File: config.mk
export PLATFORM = asap7
export DESIGN_NAME = iterative_divider
export DESIGN_NICKNAME = d
export VERILOG_FILES = /design/src/rtl/iterative_divider_pkg.sv /design/src/rtl/iterative_divider_step.sv /design/src/rtl/iterative_divider.sv
export SDC_FILE = /design/constraint.sdc
export NUM_CORES = 1
export LEC_CHECK = 0
export BUFFER_PORTS_ARGS = -buffer_cell BUFx2_ASAP7_75t_R
export CAP_MARGIN = 5
export CELL_PAD_IN_SITES_DETAIL_PLACEMENT = 0
export CELL_PAD_IN_SITES_GLOBAL_PLACEMENT = 1
export CORE_ASPECT_RATIO = 1.1
export CORE_MARGIN = 1
export CORE_UTILIZATION = 52
export CORNER = BC
export DETAILED_ROUTE_END_ITERATION = 8
export PLACE_DENSITY = 0.92
export RECOVER_POWER = 100
export SLEW_MARGIN = 20
export SYNTH_ARGS = -nofsm -noshare
export SYNTH_HDL_FRONTEND = slang
export SYNTH_SLANG_ARGS = --single-unit
File: constraint.sdc
# times in ps, capacitances in fF
create_clock -name clk -period 1060 [get_ports clk]
set_input_delay 212 -clock clk [delete_from_list [all_inputs] [get_ports clk]]
set_output_delay 212 -clock clk [all_outputs]
set_load 10 [all_outputs]
File: src/rtl/iterative_divider_pkg.sv
// Shared types and sizing for the iterative divider: FSM state encoding,
// default operand width and the derived iteration-counter width.
package iterative_divider_pkg;

  localparam int DIV_WIDTH_DEFAULT = 32;

  // Counter must hold DIV_WIDTH-1; keep at least one bit for degenerate widths.
  function automatic int cnt_width(input int width);
    return (width > 1) ? $clog2(width) : 1;
  endfunction

  localparam int CNT_WIDTH_DEFAULT = cnt_width(DIV_WIDTH_DEFAULT);

  typedef enum logic [1:0] {
    IDLE = 2'd0,
    BUSY = 2'd1,
    DONE = 2'd2
  } div_state_t;

endpackage

File: src/rtl/iterative_divider_step.sv
// One restoring-division step: shift the next dividend bit into the partial
// remainder, trial-subtract the divisor, keep the difference if non-negative.
module iterative_divider_step
  import iterative_divider_pkg::*;
#(
  parameter int WIDTH = DIV_WIDTH_DEFAULT
) (
  input  logic [WIDTH-1:0] i_rem,
  input  logic             i_bit,
  input  logic [WIDTH-1:0] i_divisor,
  output logic [WIDTH-1:0] o_rem,
  output logic             o_q_bit
);

  logic [WIDTH:0] w_shifted;

  always_comb begin
    w_shifted = {i_rem, i_bit};
    o_q_bit   = (w_shifted >= {1'b0, i_divisor});
    // The true difference is below 2^WIDTH whenever it is kept, so the
    // truncated subtraction is exact.
    o_rem     = o_q_bit ? (w_shifted[WIDTH-1:0] - i_divisor) : w_shifted[WIDTH-1:0];
  end

endmodule

File: src/rtl/iterative_divider.sv
// Multi-cycle signed/unsigned restoring divider: one quotient bit per cycle,
// abortable by flush or reset, with registered quotient/remainder outputs.
module iterative_divider
  import iterative_divider_pkg::*;
#(
  parameter int DIV_WIDTH = DIV_WIDTH_DEFAULT
) (
  input  logic                 clk,
  input  logic                 resetn,
  input  logic                 i_start,
  input  logic                 i_signed,
  input  logic [DIV_WIDTH-1:0] i_dividend,
  input  logic [DIV_WIDTH-1:0] i_divisor,
  input  logic                 i_flush,
  output logic                 o_busy,
  output logic                 o_done,
  output logic [DIV_WIDTH-1:0] o_quotient,
  output logic [DIV_WIDTH-1:0] o_remainder
);

  localparam int             CNT_W    = cnt_width(DIV_WIDTH);
  localparam logic [CNT_W-1:0] CNT_LOAD = CNT_W'(DIV_WIDTH - 1);

  div_state_t r_state, w_state_next;

  logic [CNT_W-1:0]     r_cnt;
  logic [DIV_WIDTH-1:0] r_divisor, r_rem, r_quo, r_quotient, r_remainder;
  logic                 r_neg_q, r_neg_r, r_div_zero;

  logic                 w_accept, w_last, w_step_q;
  logic [DIV_WIDTH-1:0] w_dividend_mag, w_divisor_mag, w_step_rem;
  logic [DIV_WIDTH-1:0] w_quo_raw, w_quo_final, w_rem_final;

  // Requests are honoured only out of reset, outside BUSY and without a flush.
  assign w_accept = resetn & i_start & ~i_flush & (r_state != BUSY);
  assign w_last   = (r_state == BUSY) && (r_cnt == '0) && !i_flush;

  assign o_busy      = (r_state == BUSY) | w_accept;
  assign o_done      = (r_state == DONE);
  assign o_quotient  = r_quotient;
  assign o_remainder = r_remainder;

  assign w_dividend_mag = (i_signed && i_dividend[DIV_WIDTH-1]) ? (~i_dividend + 1'b1) : i_dividend;
  assign w_divisor_mag  = (i_signed && i_divisor[DIV_WIDTH-1])  ? (~i_divisor + 1'b1)  : i_divisor;

  iterative_divider_step #(.WIDTH(DIV_WIDTH)) u_step (
    .i_rem    (r_rem),
    .i_bit    (r_quo[DIV_WIDTH-1]),
    .i_divisor(r_divisor),
    .o_rem    (w_step_rem),
    .o_q_bit  (w_step_q)
  );

  // Divide-by-zero yields all-ones raw quotient; it must not be sign-fixed.
  assign w_quo_raw   = {r_quo[DIV_WIDTH-2:0], w_step_q};
  assign w_quo_final = (r_neg_q && !r_div_zero) ? (~w_quo_raw + 1'b1) : w_quo_raw;
  assign w_rem_final = r_neg_r ? (~w_step_rem + 1'b1) : w_step_rem;

  always_ff @(posedge clk) begin
    if (!resetn) r_state <= IDLE;
    else         r_state <= w_state_next;
  end

  always_comb begin
    // NOTE: assigning a default first guarantees no latch for paths that skip an assignment.
    w_state_next = r_state;
    unique case (r_state)
      IDLE, DONE: w_state_next = w_accept ? BUSY : IDLE;
      BUSY: begin
        if (i_flush)           w_state_next = IDLE;
        else if (r_cnt == '0)  w_state_next = DONE;
      end
      default: w_state_next = IDLE;
    endcase
  end

  // NOTE: sequential state uses non-blocking assignments so every register samples pre-edge values.
  always_ff @(posedge clk) begin
    if (!resetn) begin
      r_cnt       <= '0;
      r_divisor   <= '0;
      r_rem       <= '0;
      r_quo       <= '0;
      r_neg_q     <= 1'b0;
      r_neg_r     <= 1'b0;
      r_div_zero  <= 1'b0;
      r_quotient  <= '0;
      r_remainder <= '0;
    end else if (w_accept) begin
      r_cnt      <= CNT_LOAD;
      r_divisor  <= w_divisor_mag;
      r_quo      <= w_dividend_mag;
      r_rem      <= '0;
      r_neg_q    <= i_signed & (i_dividend[DIV_WIDTH-1] ^ i_divisor[DIV_WIDTH-1]);
      r_neg_r    <= i_signed & i_dividend[DIV_WIDTH-1];
      r_div_zero <= (i_divisor == '0);
    end else if (r_state == BUSY && !i_flush) begin
      r_rem <= w_step_rem;
      r_quo <= w_quo_raw;
      r_cnt <= r_cnt - 1'b1;
      if (w_last) begin
        r_quotient  <= w_quo_final;
        r_remainder <= w_rem_final;
      end
    end
  end

endmodule

==> results of run 1 <==
[state kept, by name, summed over array words and instances, names as in the netlist]
| name | count |
|---|---|
| o_quotient | 32 |
| o_remainder | 32 |
| r_divisor | 32 |
| r_quo | 32 |
| r_rem | 32 |
| r_cnt | 5 |
| r_state | 2 |
| r_div_zero | 1 |
| r_neg_q | 1 |
| r_neg_r | 1 |
[power breakdown]
group / switching [mW] / internal, mW
clock network: 0.126 / 0.107
logic: 0.187 / 0.186
registers: 0.0156 / 0.255
[routing by layer]
| metal | vias up | routed length [um] | GRT usage, % |
|---|---|---|---|
| M5 | 0 | 107 | 2.591 |
| M3 | 1002 | 2149 | 22.48 |
| M1 | 5939 | - | - |
| M4 | 101 | 510 | 2.816 |
| M6 | 0 | 0 | 0 |
| M2 | 8643 | 1964 | 30.29 |
| M7 | - | 0 | 0 |
[worst max-delay path: stages]
cell and delay (ps):
BUFx2 33, AND3x1 71, OR2x2 31, BUFx2 26
[cell usage in the layout (no fill, tap or decap), types with 11 or more instances in the layout]
master / netlist / final
NAND2x1: 171 / 171
DFFHQNx1: 170 / 170
INVx1: 153 / 153
XNOR2x2: 143 / 143
OA211x2: 140 / 140
BUFx2: 99 / 139
AND2x2: 114 / 114
AO21x1: 103 / 103
OA21x2: 94 / 94
AND3x1: 66 / 66
NOR2x1: 47 / 47
OR3x1: 37 / 40
AO221x1: 35 / 35
XOR2x2: 33 / 33
AOI21x1: 27 / 27
AND4x1: 25 / 25
OR2x2: 20 / 20
OAI21x1: 19 / 19
OR4x1: 17 / 17
BUFx10: 0 / 16
AO32x1: 14 / 14
AO31x2: 12 / 12
AND5x1: 10 / 11
NAND3x1: 11 / 11
OA31x2: 11 / 11
[kinds of logic (layout without fill, tap and decap cells)]
| group | count (synthesis) | in the layout |
|---|---|---|
| simple gates | 547 | 547 |
| compound gates | 497 | 497 |
| buf+inv | 255 | 326 |
| xor+xnor | 177 | 177 |
| flops | 170 | 170 |
| fa+ha+maj | 10 | 10 |
[cell type report]
cell class / count / share of cell area, %
Clock inverter: 15 / 1.858
Multi-Input combinational cell: 1231 / 64.06
Timing Repair Buffer: 141 / 4.724
Clock buffer: 17 / 1.544
Sequential cell: 170 / 22.72
Inverter: 153 / 3.067
Tap cell: 152 / 2.031
[worst paths after layout]
path / startpoint / to / slack, ps / cells after the start
hold / removal: o_remainder[19] / o_remainder[19] / 47 / 2
hold reg to reg: o_remainder[19] / o_remainder[19] / 47 / 2
setup reg to reg: r_rem[6] / o_remainder[25] / 473 / 13
setup / recovery: resetn / o_busy / 460 / 4
==> summary.md, run 1 <==
| Metric | Value |
|---|---|
| Sinks on Clock Net | 170 |
| Synthesized Nets | 1,726 |
| Clock insertion delay at the later pin of the skew report | 67 ps |
| Total detailed-routing wirelength | 4732 um |
| Period utilisation layout | 56.59% |
| Ys async rst share | 0% |
| Worst Skew | 5.245 ps |
| Worst slew margin | 12.29% |
| DRT Pass-1 Iters | 6 |
| IO buf count | 134 |
| Largest fanout on the critical path | 27 |
| Required @ worst endpoint | 848 ps |
| Reg clk slew, reported paths | 16 ps |
| Register area | 49.57 sq um |
| CP Launch Type | input pin |
| Area leader, netlist | DFFHQNx1 |
| Final setup violation count | 0 |
| Largest net degree at the start of global routing | 86 |
| Design Area, Final | 218.2 sq um |
| Via density per instance | 8.348 |
| Post-DP Area | 211.1 sq um |
| Post-synthesis cell type count | 44 |
| Via count | 15,685 |
| Number of antenna diodes | 0 |
| Crit path time final | 599.9 ps |
| Post-synthesis compound-gate area fraction | 29.13% |
| Top_reg_cell synth | DFFHQNx1 |
| Fin cells | 1,879 |
| Largest family of logic cells by synthesized area | compound AO/OA/AOI/OAI gates |
| TritonCTS clock tree | done |
| Sequential cell area fraction in the yosys report | 24.33% |
| Top cells by count, synth | 171 x NAND2x1, 170 x DFFHQNx1, 153 x INVx1, 143 x XNOR2x2, 140 x OA211x2 |
| Core Region | 386.7 sq um |
| Hold Path Class | reg2reg |
| Yosys warns | 1 |
| Final Hold Fails | 0 |
| Share of layout cells above drive strength 1 | 44.53% |
| Pre-CTS setup slack | 433.9 ps |
| WHS | 46.85 ps |
| Post-CTS Resized | 0 |
| Syn Inst Count | 1,656 |
| Vias in the first global route | 13,819 |
| First-pass GRT wire length | 7254 um |
| Multi-input logic area | 139.8 sq um |
| Placer congestion estimate | 0.5991 |
| Avg Inst Size Synth | 0.1230 sq um |
| DP Cell Count | 1,847 |
| Flops & latches, synth | 170 |
| Final Max Slew Viols | 0 |
| Top post-synthesis cells by area | DFFHQNx1 24%, XNOR2x2 11%, OA211x2 8.0%, NAND2x1 7.3%, AND2x2 4.9% |
| Max Root-Sink Buffers | 2 |
| Drt drc | 0 |
| Status | finished clean |
| Setup TNS | 0 ps |
| CP Class | in2out |
| Hold_buf cts | 0 |
| Die X | 20.87 um |
| Fmax | 1.667 GHz |
| Initial DRC Count | 422 |
| Routed length per instance | 2.518 um |
| Setup crit end kind | primary output |
| CTS H-tree lvls | 4 |
| Max-capacitance violation count | 0 |
| Clock Tree Root | BUFx4 |
| Fin util | 56.42% |
| Total CTS buffers | 17 |
| RSZ-0062 raised after global routing | false |
| Area of the mapped netlist | 203.8 sq um |
| Most frequent cell after synthesis | NAND2x1 |
| Xor/xnor share of the synthesized area | 13.94% |
| Pleak | 155.2 nW |
| Arr. time, crit path | 388 ps |
| Post-synthesis adder-cell area fraction | 0.6797% |
| Post-synth top area share | 24.33% |
| Post-DP HPWL | 3639 um |
| Num rows | 76 |
| # IOs | 135 |
| ANT nets after route | 0 |
| Simple-gate share of the synthesized area | 24.96% |
| Pwr/cell area | 4022 nW/um^2 |
| Worst slew pin tran | 280.7 ps |
| Post-CTS Setup Repair Bufs | 0 |
| Chip height | 22.76 um |
| GRT overflow | 0 |
| Max IR drop VDD | 1.475 mV |
| Initial core utilization | 52.69% |
| Layout net count | 1,784 |
| P&R area growth vs syn | 7.083% |
| Total power | 0.8777 mW |
| FILL cells | 1,989 |
| Overall Global Routing Usage | 11.93% |
| Worst setup margin | 460.1 ps |
| Die Area | 475.1 sq um |
(Power assumes the default switching activity.)
==> run 2: changes to the inputs <==
--- a/config.mk
+++ b/config.mk
@@ -11,10 +11,10 @@
 export CELL_PAD_IN_SITES_GLOBAL_PLACEMENT = 1
 export CORE_ASPECT_RATIO = 1.1
 export CORE_MARGIN = 1
-export CORE_UTILIZATION = 52
+export CORE_UTILIZATION = 48
 export CORNER = BC
 export DETAILED_ROUTE_END_ITERATION = 8
-export PLACE_DENSITY = 0.92
+export PLACE_DENSITY = 0.87
 export RECOVER_POWER = 100
 export SLEW_MARGIN = 20
 export SYNTH_ARGS = -nofsm -noshare
==> constraint.sdc (replaced) <==
# times in ps, capacitances in fF
create_clock -name clk -period 582 [get_ports clk]
set_input_delay 116.4 -clock clk [delete_from_list [all_inputs] [get_ports clk]]
set_output_delay 116.4 -clock clk [all_outputs]
set_load 10 [all_outputs]
==> run 2 against run 1 <==
Via count shrank 1.5%. Register-to-register slack lost 410 ps. Clock power grew 140%. Routed wire length grew 0.99%. Largest cell class unchanged. Largest power group unchanged. Highest routed layer unchanged.
==> summary.md, run 2 (synthesized netlist as in run 1, its figures left out) <==
| Metric | Value |
|---|---|
| Status | finished clean |
| Die X | 21.65 um |
| Reg clk slew, reported paths | 12 ps |
| Setup TNS | 0 ps |
| Fmax | 1.936 GHz |
| P&R area growth vs syn | 7.799% |
| Drt drc | 0 |
| Max IR drop VDD | 3.044 mV |
| Worst setup margin | 65.40 ps |
| CTS H-tree lvls | 4 |
| Min-delay src | o_remainder[19] |
| Pre-CTS setup slack | 52.22 ps |
| Post-CTS Resized | 0 |
| Pleak | 158.1 nW |
| Worst R2R Setup Slack | 65 ps |
| Pwr/cell area | 7875 nW/um^2 |
| Commonest cells after routing, fill and taps aside | 171 x NAND2x1, 170 x DFFHQNx1, 153 x INVx1, 143 x XNOR2x2 |
| DRT Pass-1 Iters | 4 |
| Worst slew pin tran | 216.1 ps |
| Chip height | 23.61 um |
| Max-capacitance violation count | 0 |
| DP Cell Count | 1,856 |
| Overall Global Routing Usage | 11.15% |
| Crit path time final | 516.6 ps |
| WL M3 | 2113 um |
| Reg2reg path depth | 14 |
| Post-DP HPWL | 3665 um |
| Vias in the first global route | 13,379 |
| # IOs | 135 |
| CP Launch Type | flop |
| Launch point of the worst reg-to-reg path | r_rem[6] |
| Total detailed-routing wirelength | 4779 um |
| ANT nets after route | 0 |
| Via density per instance | 8.187 |
| Hold_buf cts | 0 |
| Largest net degree at the start of global routing | 111 |
| Layout net count | 1,787 |
| Design Area, Final | 219.7 sq um |
| Final Hold Fails | 0 |
| Arr. time, crit path | 569 ps |
| WHS | 46.89 ps |
| WL M2 | 2049 um |
| Worst Hold Path EP | o_remainder[19] |
| Total CTS buffers | 17 |
| Max Root-Sink Buffers | 2 |
| Hold Path Class | reg2reg |
| Initial core utilization | 48.74% |
| Share of layout cells above drive strength 1 | 44.71% |
| Setup crit end kind | flop |
| Via count | 15,449 |
| IO buf count | 134 |
| Final Max Slew Viols | 0 |
| Die Area | 511.0 sq um |
| RSZ-0062 raised after global routing | false |
| First-pass GRT wire length | 7268 um |
| TritonCTS clock tree | done |
| Required @ worst endpoint | 634 ps |
| FILL cells | 2,218 |
| Final setup violation count | 0 |
| Routed length per instance | 2.533 um |
| Clock insertion delay at the later pin of the skew report | 65 ps |
| Placer congestion estimate | 0.6202 |
| Hold path cells | 2 |
| Sinks on Clock Net | 170 |
| Post-DP Area | 211.7 sq um |
| Largest fanout on the critical path | 24 |
| Post-CTS Setup Repair Bufs | 0 |
| RR Endpoint | o_remainder[31] |
| Clock Tree Root | BUFx8 |
| Worst Skew | 8.840 ps |
| Initial DRC Count | 457 |
| Core Region | 418.1 sq um |
| Fin cells | 1,887 |
| Num rows | 79 |
| GRT overflow | 0 |
| Worst slew margin | 32.47% |
| CP Class | reg2reg |
| Number of antenna diodes | 0 |
| Period utilisation layout | 88.76% |
| Most common cell after layout, fill and taps aside | NAND2x1 |
| M4 routed WL | 543 um |
[run 2: layer usage]
metal,vias to the layer above,part of all wire (%),track usage [%]
M1,5945,-,-
M2,8497,43,29.93
M3,938,44,19.81
M4,69,11,3.373
M5,0,1.5,1.651
M6,0,0,0
M7,-,0,0
[run 2: power breakdown]
group	switching, mW	internal (mW)
clock	0.227	0.332
combinational	0.337	0.338
sequential	0.0287	0.466
[run 2: worst max path at each step]
stage / from / end / cells past startpoint
2_1_floorplan: i_divisor[4] / r_div_zero / 12
3_3_place_gp: i_divisor[3] / r_div_zero / 13
3_5_place_dp: i_divisor[3] / r_div_zero / 13
4_1_cts: r_rem[6] / o_remainder[31] / 14
5_1_grt: r_rem[6] / o_remainder[31] / 14
6_report: r_rem[6] / o_remainder[31] / 14
[run 2: stage by stage]
stage | power [mW] | utilization, %
2_1_floorplan | 1.101 | -
3_3_place_gp | 1.177 | 50.63
3_5_place_dp | 1.182 | 50.63
4_1_cts | 1.733 | 52.62
5_1_grt | 1.773 | 52.54
6_report | 1.730 | 52.54
[run 2: critical path, cell delays in order, from the launching register on]
cell,delay (ps)
DFFHQNx1,57
XNOR2x2,39
AND2x2,27
AND2x2,19
AOI221x1,13
AO21x1,22
AO211x2,31
AND3x1,60
BUFx2,56
AND3x1,28
OA22x2,22
AND5x1,46
AND5x1,38
OA21x2,19
OA31x2,20
[run 2: layout make-up]
| cell class | instances | area (sq um) | area share, % |
|---|---|---|---|
| clock buffers | 20 | 6.299 | 2.867 |
| clock inverters | 11 | 2.012 | 0.9160 |
| inverters | 153 | 6.692 | 3.047 |
| multi-input cells | 1231 | 139.8 | 63.65 |
| flip-flops and latches | 170 | 49.57 | 22.57 |
| well taps | 158 | 4.607 | 2.097 |
| repair buffers | 144 | 10.67 | 4.859 |
==> run 3: changes to the inputs <==
--- a/config.mk
+++ b/config.mk
@@ -19,4 +19,6 @@
 export SLEW_MARGIN = 20
 export SYNTH_ARGS = -nofsm -noshare
 export SYNTH_HDL_FRONTEND = slang
+export SYNTH_HIERARCHICAL = 1
+export SYNTH_MINIMUM_KEEP_SIZE = 0
 export SYNTH_SLANG_ARGS = --single-unit
==> run 3 against run 2 <==
Routed wire length decreased by 2.8%. Clock skew decreased by 2.9 ps. Highest routed layer is now M6. Largest cell class unchanged. Largest power group unchanged. Design area decreased by 3.8%. Critical path depth increased by 4. Final cell count about the same. Clock power decreased by 28%.
==> summary.md, run 3 <==
| Metric | Value |
|---|---|
| Chip height | 23.28 um |
| Worst slew pin tran | 243.9 ps |
| Worst slew margin | 23.77% |
| Post-synthesis cell type count | 44 |
| Setup crit end kind | flop |
| Sequential cell area fraction in the yosys report | 25.09% |
| Flops & latches, synth | 170 |
| Fmax | 1.971 GHz |
| Xor/xnor share of the synthesized area | 15.39% |
| Reg clk slew, reported paths | 15 ps |
| GRT overflow | 0 |
| Routed length per instance | 2.463 um |
| Yosys warns | 33 |
| Flop pwr share | 29.5% |
| Arr. time, crit path | 563 ps |
| Top_reg_cell synth | DFFHQNx1 |
| IO buf count | 134 |
| Initial core utilization | 48.66% |
| Placer congestion estimate | 0.5813 |
| Max IR drop VDD | 2.945 mV |
| CP Class | reg2reg |
| ANT nets after route | 0 |
| Total CTS buffers | 17 |
| Simple-gate share of the synthesized area | 23.69% |
| Top post-synthesis cells by area | DFFHQNx1 25%, XNOR2x2 10%, AO21x1 6.0%, OA21x2 5.7%, OA211x2 5.0% |
| Setup TNS | 0 ps |
| Layout net count | 1,787 |
| Total detailed-routing wirelength | 4646 um |
| Commonest cells after routing, fill and taps aside | 201 x INVx1, 170 x DFFHQNx1, 141 x BUFx2, 136 x AO21x1, 128 x XNOR2x2 |
| CP max stage delay | 51 ps |
| Final Hold Fails | 0 |
| Via density per instance | 8.091 |
| Avg Inst Size Synth | 0.1195 sq um |
| CTS H-tree lvls | 4 |
| CP Launch Type | flop |
| Max-capacitance violation count | 0 |
| P&R area growth vs syn | 6.944% |
| Initial DRC Count | 339 |
| Vias in the first global route | 13,409 |
| RSZ-0062 raised after global routing | false |
| Die X | 21.34 um |
| Multi-input logic area | 131.6 sq um |
| RR Endpoint | o_remainder[20] |
| Num rows | 78 |
| Post-CTS Resized | 0 |
| CP dominant cell by count | INVx1 |
| Top cells by count, synth | 200 x INVx1, 170 x DFFHQNx1, 136 x AO21x1, 128 x XNOR2x2, 110 x OA21x2 |
| Launch point of the worst reg-to-reg path | r_rem[1] |
| Post-DP Area | 205.4 sq um |
| Max Root-Sink Buffers | 2 |
| Status | finished clean |
| Drt drc | 0 |
| Final setup violation count | 0 |
| Via count | 15,259 |
| Share of layout cells above drive strength 1 | 43.47% |
| Syn Inst Count | 1,653 |
| Design Area, Final | 211.3 sq um |
| M4 routed WL | 416 um |
| Hold Path Class | reg2reg |
| Worst Skew | 5.943 ps |
| Combinational Power Share | 45.8% |
| First-pass GRT wire length | 7091 um |
| Ys async rst share | 0% |
| CP endpoint | o_remainder[20] |
| Critical path origin | r_rem[1] |
| TritonCTS clock tree | done |
| Crit-path slowest cell | BUFx2 |
| Crit path buffers/inverters | 4 |
| Register area | 49.57 sq um |
| FILL cells | 2,198 |
| Synthesized Nets | 1,723 |
| Area of the mapped netlist | 197.6 sq um |
| Switching share of power | 36.33% |
| Largest family of logic cells by synthesized area | compound AO/OA/AOI/OAI gates |
| Period utilisation layout | 87.16% |
| Post-synthesis compound-gate area fraction | 25.58% |
| Required @ worst endpoint | 637 ps |
| Worst R2R Setup Slack | 75 ps |
| Area leader, netlist | DFFHQNx1 |
| Post-DP HPWL | 3556 um |
| Number of antenna diodes | 0 |
| Crit path time final | 507.3 ps |
| Overall Global Routing Usage | 11.11% |
| CP top delay family | compound AO/OA/AOI/OAI gates |
| Worst path depth | 18 |
| Most frequent cell after synthesis | INVx1 |
| Clock insertion delay at the later pin of the skew report | 66 ps |
| Post-synthesis adder-cell area fraction | 1.963% |
| Core Region | 406.0 sq um |
| Cell Int Power | 1.046 mW |
| Clock Tree Root | BUFx4 |
| WL M2 | 1887 um |
| Largest net degree at the start of global routing | 120 |
| Critical Path, Cell by Cell | INVx1 -> INVx1 -> AO221x1 -> AO222x2 -> AND2x2 -> OAI21x1 -> AO211x2 -> AOI21x1 -> INVx1 -> BUFx2 -> AND2x2 -> XNOR2x2 -> OR3x1 -> OR3x1 -> OR2x2 -> OA21x2 -> XOR2x2 -> OA211x2 |
| WL M3 | 2237 um |
| Pleak | 158.0 nW |
| Total power | 1.644 mW |
| Most common cell after layout, fill and taps aside | INVx1 |
| P_sw | 0.5973 mW |
| Hold_buf cts | 0 |
| Sinks on Clock Net | 170 |
| Post-CTS Setup Repair Bufs | 0 |
| Die Area | 496.8 sq um |
| Reg2reg path depth | 18 |
| # IOs | 135 |
| Post-synth top area share | 25.09% |
| Pwr/cell area | 7780 nW/um^2 |
| Final Max Slew Viols | 0 |
| DRT Pass-1 Iters | 4 |
| Largest fanout on the critical path | 25 |
| Clock Power Share | 24.7% |
[run 3: per-stage QoR]
stage	hold WS, ps	utilization (%)	instances	setup slack (ps)
2_1_floorplan	34.41	-	1653	135.7
3_3_place_gp	36.35	50.50	1852	104.2
3_5_place_dp	36.11	50.59	1854	100.2
4_1_cts	36.37	52.13	1886	104.6
5_1_grt	38.12	52.04	1886	60.43
6_report	36.27	52.04	1886	74.72
[run 3: how the worst min path moves through the flow]
stage | from | endpoint | cells past startpoint
2_1_floorplan | o_remainder[24] | o_remainder[24] | 1
3_3_place_gp | o_remainder[24] | o_remainder[24] | 1
3_5_place_dp | o_remainder[19] | o_remainder[19] | 1
4_1_cts | o_remainder[19] | o_remainder[19] | 1
5_1_grt | o_remainder[19] | o_remainder[19] | 1
6_report | o_remainder[19] | o_remainder[19] | 1
[run 3: kinds of logic (layout without fill, tap and decap cells)]
logic type      count (synthesis)  count (layout)
simple gates                  509             509
compound gates                456             456
buf+inv                       300             377
xor+xnor                      189             189
flops                         170             170
fa+ha+maj                      29              29
[run 3: area by class of cell]
class	count	area share, %
Inverter	203	4.216
Timing Repair Buffer	142	4.941
Clock inverter	11	1.056
Sequential cell	170	23.46
Clock buffer	21	1.905
Multi-Input combinational cell	1183	62.27
Tap cell	156	2.153
[run 3: worst reg2reg max path: stages, from the launching register on]
cell      delay, ps
DFFHQNx1         35
INVx1            17
INVx1            19
AO221x1          25
AO222x2          31
AND2x2           18
OAI21x1          22
AO211x2          34
AOI21x1          11
INVx1            24
BUFx2            52
AND2x2           25
XNOR2x2          29
OR3x1            28
OR3x1            33
OR2x2            29
OA21x2           21
XOR2x2           24
OA211x2          18
[run 3: power groups by stage]
stage	clock network, mW	logic [mW]	registers, mW
2_1_floorplan	0	0.665	0.495
3_3_place_gp	0	0.743	0.500
3_5_place_dp	0	0.749	0.500
4_1_cts	0.408	0.751	0.485
5_1_grt	0.422	0.777	0.486
6_report	0.405	0.753	0.485
[run 3: metal layers]
| metal | part of all wire, % | GRT usage, % |
|---|---|---|
| M6 | 0.022 | 0 |
| M2 | 41 | 27.13 |
| M4 | 9.0 | 2.371 |
| M3 | 48 | 22.19 |
| M7 | 0 | 0 |
| M5 | 2.2 | 2.312 |
